## src/rtl/bus_pipe_array.sv

```systemverilog
// Elastic DEPTH-stage pipeline for a CHANNELS x WIDTH bus with collapsing bubbles,
// an occupancy count and a synchronous flush that drops valid bits but keeps data.
module bus_pipe_array #(
    parameter  int unsigned WIDTH    = 8,
    parameter  int unsigned CHANNELS = 4,
    parameter  int unsigned DEPTH    = 2,
    localparam int unsigned DW       = WIDTH * CHANNELS,
    localparam int unsigned CW       = $clog2(DEPTH + 1)
) (
    input  logic          CLK,
    input  logic          RST,
    input  logic          FLUSH,
    input  logic          IN_VALID,
    output logic          IN_READY,
    input  logic [DW-1:0] IN_DATA,
    output logic          OUT_VALID,
    input  logic          OUT_READY,
    output logic [DW-1:0] OUT_DATA,
    output logic [CW-1:0] COUNT
);

    if (DEPTH < 1 || WIDTH < 1 || CHANNELS < 1) begin : g_param_check
        $error("bus_pipe_array: DEPTH, WIDTH and CHANNELS must all be >= 1");
    end

    logic [DEPTH-1:0] v;
    logic [DW-1:0]    d [DEPTH];
    logic [DEPTH:0]   r;
    logic [DEPTH-1:0] up_v;
    logic [DW-1:0]    up_d [DEPTH];
    logic [CW-1:0]    count;
    logic             in_xfer;
    logic             out_xfer;

    // A stage can take a word if it is empty or its own word moves on.
    always_comb begin : ready_chain
        r        = '0;
        r[DEPTH] = OUT_READY;
        for (int i = int'(DEPTH) - 1; i >= 0; i--) begin
            r[i] = !v[i] || r[i+1];
        end
    end

    always_comb begin : upstream
        up_v[0] = IN_VALID;
        up_d[0] = IN_DATA;
        for (int i = 1; i < int'(DEPTH); i++) begin
            up_v[i] = v[i-1];
            up_d[i] = d[i-1];
        end
    end

    assign IN_READY  = r[0] & ~FLUSH & ~RST;
    assign in_xfer   = IN_VALID & IN_READY;
    assign out_xfer  = v[DEPTH-1] & OUT_READY;
    assign OUT_VALID = v[DEPTH-1];
    assign OUT_DATA  = d[DEPTH-1];
    assign COUNT     = count;

    always_ff @(posedge CLK) begin : stages
        if (RST) begin
            v     <= '0;
            count <= '0;
            for (int i = 0; i < int'(DEPTH); i++) begin
                d[i] <= '0;
            end
        end else if (FLUSH) begin
            v     <= '0;
            count <= '0;
        end else begin
            for (int i = 0; i < int'(DEPTH); i++) begin
                if (r[i]) begin
                    v[i] <= up_v[i];
                    // Empty slots arriving from upstream leave the old data in place.
                    if (up_v[i]) begin
                        d[i] <= up_d[i];
                    end
                end
            end
            if (in_xfer && !out_xfer) begin
                count <= count + CW'(1);
            end else if (out_xfer && !in_xfer) begin
                count <= count - CW'(1);
            end
        end
    end

endmodule

```

## config.mk

```make
export PLATFORM = asap7
export DESIGN_NAME = bus_pipe_array
export DESIGN_NICKNAME = d
export VERILOG_FILES = /design/src/rtl/bus_pipe_array.sv
export SDC_FILE = /design/constraint.sdc
export NUM_CORES = 1
export LEC_CHECK = 0
export ABC_AREA = 1
export BUFFER_PORTS_ARGS = -buffer_cell BUFx2_ASAP7_75t_R
export CELL_PAD_IN_SITES_DETAIL_PLACEMENT = 1
export CELL_PAD_IN_SITES_GLOBAL_PLACEMENT = 2
export CORE_MARGIN = 2
export CORE_UTILIZATION = 37
export CORNER = BC
export DETAILED_ROUTE_END_ITERATION = 7
export PLACE_DENSITY = 0.91
export SKIP_CTS_REPAIR_TIMING = 1
export SLEW_MARGIN = 20
export SYNTH_ARGS = -nofsm -noshare
export SYNTH_HDL_FRONTEND = slang
export SYNTH_SLANG_ARGS = --single-unit
```

## constraint.sdc

```tcl
# times in ps, capacitances in fF
create_clock -name CLK -period 300 [get_ports CLK]
set_input_delay 60 -clock CLK [delete_from_list [all_inputs] [get_ports CLK]]
set_output_delay 60 -clock CLK [all_outputs]
set_load 1 [all_outputs]
```

==> Word level (Yosys, flattened, before mapping) <==
Memories as Yosys holds them, arrays and structs flattened.
Cells that the tools add are included.
{ "totals": {"reg_bits": 4, "mem_bits_rw": 64, "in_bits": 37, "output_inout_bits": 36, "word_cells": 40, "memories": 1} }
{ "classes": {"addsub": 2, "mux": 16, "bitwise": 8, "reduce_logical": 10} }
{ "memory_table": {"columns": ["memory", "depth", "width", "read_ports", "rd_ports_with_merged_regs", "write_ports", "line", "text"], "rows": [
  ["d", 2, 32, 2, 0, 2, "27", "logic [DW-1:0] d [DEPTH];"]
]} }
{ "ops": {"columns": ["cell", "n"], "rows": [
  ["two-way mux 32 bit", 2],
  ["two-way mux 1 bit", 12],
  ["bitwise AND 1 bit", 4],
  ["logical NOT 1 bit", 4],
  ["two-way mux 2 bit", 2],
  ["adder 2 x 1 -> 2 bit, second input constant", 1],
  ["logical AND 1 bit", 2],
  ["logical OR 1 bit", 2],
  ["inverter 1 bit", 2],
  ["bitwise OR 1 bit", 2],
  ["nonzero test 2 bit", 1],
  ["OR reduction 2 bit", 1],
  ["subtractor 2 x 1 -> 2 bit, second input constant", 1]
]} }

==> Depth between registers and ports, before layout <==
Gate-level depths: netlist of the first run.
{ "logic_depth": {"depth_word": 10, "ltp_mapped": 8, "mapped_depth_nobuf": 7} }

==> Worst setup path before layout of the first run <==
OpenSTA, ideal clock, no wires.
{ "synth_path": {"path_type": "in2reg", "startpoint": "in RST", "endpoint": "mem d[0][10] (netlist bit)", "setup_ps": 13.8, "arrival_ps": 198.3, "required_time_ps": 286.2, "setup_slack_ps": 87.9, "cell_stages": 8, "n_path_buf": 1, "path_cell_list": "INVx1 > NAND2x1 > AOI211x1 > NOR2x2 > INVx2 > BUFx3 > NAND2x1 > OAI21x1"} }
{ "synth_rtl": {"columns": ["item", "line", "text"], "rows": [
  ["start: declaration", "11", "input logic RST,"],
  ["end: declaration", "27", null]
]} }

==> metrics, run 1 <==
worst reg2reg path depth=6; mean routed wirelength per cell=1.58 um; Root Driver=BUFx4; PortBufs=72; status=finished clean; later-pin clock latency in the skew report=47 ps; fmax=4.66 GHz; drt first pass iters=3; crit path to=d[0][57]$_SDFFCE_PN0P_; Slew Viols, Final=0; syn nets=446; hold_ws=26.9 ps; Yosys reg bits=68; TritonCTS clock tree=done; Min Clock Period, post-route=214 ps; Max FO, Critical Path=32; critical path's most frequent cell=NOR2x1; register area share after synthesis=42.1%; power share of the sequential group=50.7%; Post-Syn Area per Cell=0.115 sq um; Final nets=487; critical path class=flop to flop; worst reg2reg path startpoint=v[1]$_SDFFE_PP0P_; Final WS setup=85.5 ps; Comb pwr share=10.4%; via/cell ratio=5.36; Critical Path Start=v[1]$_SDFFE_PP0P_; remaining global-route overflow=0; Sink Count=68; Setup Viol. Count Final=0; peak supply drop=4250 uV; DRC Markers=0; Worst Setup Slack post-DPL=42.2 ps; Layout area overhead=14.1%; CTS buffer count=9; Final Skew=3.78 ps; die height=15.3 um; core area=124 sq um; clock-pin transition on the worst setup and hold timing paths=19 ps; CP cell instances=NOR2x1 -> AOI211x1 -> NOR2x2 -> BUFx3 -> NOR2x1 -> AO21x1; DP Area=51.7 sq um; RSZ-0062 raised after global routing=no; MaxCap Viol Count=0; Internal=538 uW; Worst setup EP type=flop; Worst R2R End=d[0][57]$_SDFFCE_PN0P_; I/O pin count=73; Overall Global Routing Usage=4.60%; Ant. Diodes=0; WP data required=343 ps; CP Data Arrival Time=257 ps; slowest stage cell, crit path=BUFx3; Yosys Warn Count=1; DP Wirelength=655 um; worst hold path class=input port to flop; crit start category=flop; Detailed Route Iter0 Violations=50; final instance area=53.7 sq um; clk buf depth=2; final setup TNS=0 ps; CP max stage delay=44 ps; Syn Inst Count=409; switching share of power=24.8%; clock power share=38.9%; period utilization=71.5%; largest net degree at the start of global routing=35; # rows=41; Power per Cell Area=13300 nW/um^2; first-pass GRT wire length=1360 um; Tightest Pin Transition=104 ps; Leak=0.0337 uW; # fillers=843; number of global-route vias before repair=2945; via count=2878; Power Total=716 uW; P_sw=178 uW; starting density of the core=38.0%; Routed Antenna Nets=0; commonest non-fill, non-tap cells in the layout=INVx1, BUFx2, NAND2x1; full die area=233 sq um; die width=15.3 um; H-tree levels=3; worst rel slew slack=67.4%; endpoints failing hold=0; share of cells above drive strength 1=29.5%; mapped cell area=47.1 sq um; Placer Congestion=0.540; FF-to-FF setup slack=86 ps; drt total wl=846 um; Synth cell types=16; commonest non-fill, non-tap cell in the layout=INVx1
-- synth_stat cells --
master	number	area [sq um]
AND2x2	33	2.89
AND3x1	2	0.175
AO21x1	33	2.89
AOI211x1	1	0.175
AOI21x1	3	0.350
BUFx2	41	2.99
BUFx3	9	0.787
DFFHQNx1	68	19.8
INVx1	75	3.28
INVx2	1	0.0583
NAND2x1	69	6.04
NOR2x1	36	3.15
NOR2x2	2	0.292
OA21x2	1	0.102
OAI21x1	34	3.97
OR2x2	1	0.0875
-- routing by layer --
| metal | GRT usage, % | routed length [um] | part of all wire, % |
|---|---|---|---|
| M7 | 0 | 0 | 0 |
| M6 | 0 | 0 | 0 |
| M5 | 2.68 | 64 | 7.6 |
| M4 | 2.13 | 68 | 8.0 |
| M3 | 9.13 | 387 | 46 |
| M2 | 8.68 | 325 | 38 |
-- state kept, by name (all words and copies together), names as in the netlist --
| register | flops |
|---|---|
| v | 2 |
| COUNT | 2 |
| d | 64 |
-- worst max-delay path, delay by kind of cell (launching register included) --
kind                   cells  cell delay, ps
AOI/OAI and AO/OA          2              60
and+or+nand+nor            3              49
buffers and inverters      1              44
DFF                        1              41
-- final cells by class --
type / instances / area [sq um] / area share (%)
Multi-Input combinational cell: 215 / 20.1 / 37.5
Sequential cell: 68 / 19.8 / 36.9
Timing Repair Buffer: 80 / 6.07 / 11.3
Inverter: 76 / 3.34 / 6.22
Tap cell: 82 / 2.39 / 4.45
Clock buffer: 14 / 1.81 / 3.37
Clock inverter: 2 / 0.146 / 0.272
-- stage by stage --
stage / utilization, % / cells
final: 43.4 / 537
after global routing: 43.4 / 537
after CTS: 43.4 / 537
after detailed placement: 41.8 / 521
after global placement: 41.8 / 521
after floorplan: - / 409
-- cell families (layout without fill, tap and decap cells) --
| logic type | count (synthesis) | in the layout | synth area share (%) |
|---|---|---|---|
| AND/OR/NAND/NOR | 143 | 143 | 26.8 |
| buffers and inverters | 126 | 172 | 15.1 |
| flip-flops | 68 | 68 | 42.1 |
| AO/OA/AOI/OAI | 72 | 72 | 15.9 |
-- how the worst min path moves through the flow --
stage / start / end / depth (start not counted)
3_3_place_gp: v[0]$_SDFFE_PP0P_ / v[1]$_SDFFE_PP0P_ / 2
5_1_grt: IN_DATA[30] / d[0][30]$_SDFFCE_PN0P_ / 3
6_report: IN_DATA[15] / d[0][15]$_SDFFCE_PN0P_ / 3
3_5_place_dp: v[0]$_SDFFE_PP0P_ / v[1]$_SDFFE_PP0P_ / 2
4_1_cts: IN_DATA[28] / d[0][28]$_SDFFCE_PN0P_ / 3
2_1_floorplan: v[0]$_SDFFE_PP0P_ / v[1]$_SDFFE_PP0P_ / 2
-- power by group through the flow --
stage               logic (uW)  registers (uW)  clock network (uW)
floorplan                 58.2             375                   0
CTS                       75.9             363                 281
detailed placement        75.6             376                   0
global route              79.4             363                 292
global placement          74.9             375                   0
finish                    74.5             363                 278
No activity file was read; power rests on OpenSTA's default activity.
==> run 2, diff against run 1 <==
- ABC_AREA: 1 -> 0
- CORE_UTILIZATION: 37 -> 34
- PLACE_DENSITY: 0.91 -> 0.85
- clock period: 300 -> 218 ps (I/O delays scaled with it)
==> run 2 against run 1 <==
Compared with the run above: die area decreased by 4.9%; global-route usage down 0.24 points; final cell count fell by 18%; final area shrank 12%; critical path depth down 2; wire length is 4.1% lower; worst setup slack got worse by 76 ps; sequential cell count stayed put; via count down 12%; synthesized cell count down 24%; clock skew shrank 1.3 ps; first-iteration DRC count is 10% lower.
==> metrics, run 2 <==
first-pass GRT wire length=1250 um (-8.5%); CP cell instances=OR3x1 -> BUFx3 -> AND2x2 -> BUFx2; worst rel slew slack=69.1% (+1.7 points); asr flop ratio synth=0% (unchanged); Tightest Pin Transition=99.0 ps (-5.45 ps); Slew Viols, Final=0 (unchanged); Sink Count=68 (unchanged); number of global-route vias before repair=2440 (-17%); core area=114 sq um (-8.1%); Synth Flop Type=DFFHQNx1; Max FO, Critical Path=6 (-81%); worst reg2reg path startpoint=v[0]$_SDFFE_PP0P_; largest cells by area after synthesis=DFFHQNx1, OAI22x1, INVx1, BUFx2, AND3x1; mapped cell area=40.4 sq um (-14%); drt first pass iters=2 (-1); Overall Global Routing Usage=4.36% (-0.24 points); Yosys Warn Count=1 (unchanged); clock-pin transition on the worst setup and hold timing paths=17 ps (-2 ps); sequential cell area=19.8 sq um (unchanged); Synth cell types=19 (+3); fin cells=440 (-18%); Worst R2R End=d[0][29]$_SDFFCE_PN0P_; area leader, netlist=DFFHQNx1; commonest non-fill, non-tap cells in the layout=INVx1, BUFx2, DFFHQNx1; mean routed wirelength per cell=1.84 um (+17%); period utilization=95.6%; DP Wirelength=587 um (-10%); GR peak layer=M2; remaining global-route overflow=0 (unchanged); register area share after synthesis=49.1% (+7.0 points); grt M4 use=2.37% (+0.24 points); # fillers=732 (-13%); I/O pin count=73 (unchanged); Setup Viol. Count Final=0 (unchanged); Layout area overhead=16.4%; crit start category=flop; worst reg2reg path depth=6 (unchanged); CP Data Arrival Time=165 ps (-93 ps); die width=14.9 um (-2.5%); syn nets=349 (-22%); Synth top cells by count=INVx1, DFFHQNx1, BUFx2, AND3x1, AO21x1; DRC Markers=0 (unchanged); Leak=0.0283 uW (-16%); final setup TNS=0 ps (unchanged); Yosys reg bits=68 (unchanged); Global Route M3 Usage=7.43% (-1.7 points); Biggest register=d; Post-Syn Area per Cell=0.129 sq um (+12%); Final Skew=2.50 ps (-1.28 ps); Synth top area share=49.1% (+7.0 points); full die area=222 sq um (-4.9%); GR Util M2=9.58% (+0.90 points); FF-to-FF setup slack=18 ps (-68 ps); fmax=4.80 GHz; max FFs per register=64 (unchanged); Root Driver=BUFx4; # rows=39 (-4.9%); Detailed Route Iter0 Violations=45 (-10%); via/cell ratio=5.73 (+7.0%); Power per Cell Area=20500 nW/um^2 (+54%); peak supply drop=6850 uV (+61%); clk buf depth=2 (unchanged); Routed Antenna Nets=0 (unchanged); MaxCap Viol Count=0 (unchanged); later-pin clock latency in the skew report=45 ps (about the same); die height=14.9 um (-2.5%); Worst setup EP type=primary output; Hold Crit Start=FLUSH; endpoints failing hold=0 (unchanged); PortBufs=72 (unchanged); most common cell in the netlist=INVx1; RSZ-0062 raised after global routing=no; TritonCTS clock tree=done; share of cells above drive strength 1=31.8% (+2.3 points); worst hold path class=input port to flop; Ant. Diodes=0 (unchanged); CTS buffer count=9 (unchanged); drt total wl=811 um (-4.1%); area of the multi-input gates=13.1 sq um (-35%); WP data required=174 ps (-168 ps); Placer Congestion=0.518 (-4.0%); Min Clock Period, post-route=208 ps; slowest stage cell, crit path=DFFHQNx1; starting density of the core=35.5% (-2.5 points); via count=2523 (-12%); Syn Inst Count=312 (-24%); WHS Endpoint=v[1]$_SDFFE_PP0P_; critical path class=flop to primary output; H-tree levels=3 (unchanged); largest net degree at the start of global routing=33 (-5.7%); Final nets=395 (-19%); dpl cells=418 (-20%); status=finished clean; CP max stage delay=46 ps (+3 ps); hold depth=2 (-1)
run 2: cell families after synthesis:
| group | Yosys count | share of synthesized area [%] |
|---|---|---|
| AO/OA/AOI/OAI | 77 | 22.7 |
| buffers and inverters | 123 | 18.3 |
| flip-flops | 68 | 49.1 |
| AND/OR/NAND/NOR | 44 | 9.83 |
run 2: critical path: cells and delay by family, from the launching register on:
family / cells / cell delay (ps)
and+or+nand+nor: 2 / 41
DFF: 1 / 46
buffers and inverters: 2 / 31
run 2: worst max-delay path by stage:
stage	start	to	slack, ps
floorplan	v[0]$_SDFFE_PP0P_	d[0][32]$_SDFFCE_PN0P_	36
global route	v[0]$_SDFFE_PP0P_	IN_READY	2
CTS	v[0]$_SDFFE_PP0P_	IN_READY	3
detailed placement	OUT_READY	d[0][19]$_SDFFCE_PN0P_	16
global placement	OUT_READY	d[0][20]$_SDFFCE_PN0P_	20
finish	v[0]$_SDFFE_PP0P_	IN_READY	10
run 2: layer usage:
layer / share of wire [%] / routed length, um / up-vias
M5: 5.7 / 46 / 0
M1: - / - / 1061
M7: 0 / 0 / -
M3: 42 / 343 / 122
M4: 8.4 / 68 / 44
M2: 44 / 354 / 1296
M6: 0 / 0 / 0
run 2: final cells by class:
type	count	share of cell area, %
well taps	78	4.84
clock buffers	11	3.38
repair buffers	86	14.2
inverters	72	6.70
flip-flops and latches	68	42.2
multi-input cells	121	28.0
clock inverters	4	0.745
run 2: power breakdown:
part / switching, uW / leakage [uW] / internal [uW] / total [uW]
registers: 10.2 / 0.0112 / 487 / 498
logic: 44.7 / 0.0154 / 36.8 / 81.6
clock network: 181 / 0.00163 / 202 / 383
total: 236 / 0.0283 / 727 / 962
run 2: stage by stage:
stage	hold slack [ps]	power, uW	instance area, sq um	worst slack [ps]	util (%)
final	8.91	962	47.0	9.59	41.3
after global routing	6.51	988	47.0	1.90	41.3
after CTS	7.39	970	46.4	2.69	40.8
after detailed placement	35.3	597	44.4	16.2	39.1
after global placement	35.2	596	44.4	19.6	39.1
after floorplan	34.4	577	40.4	35.7	-
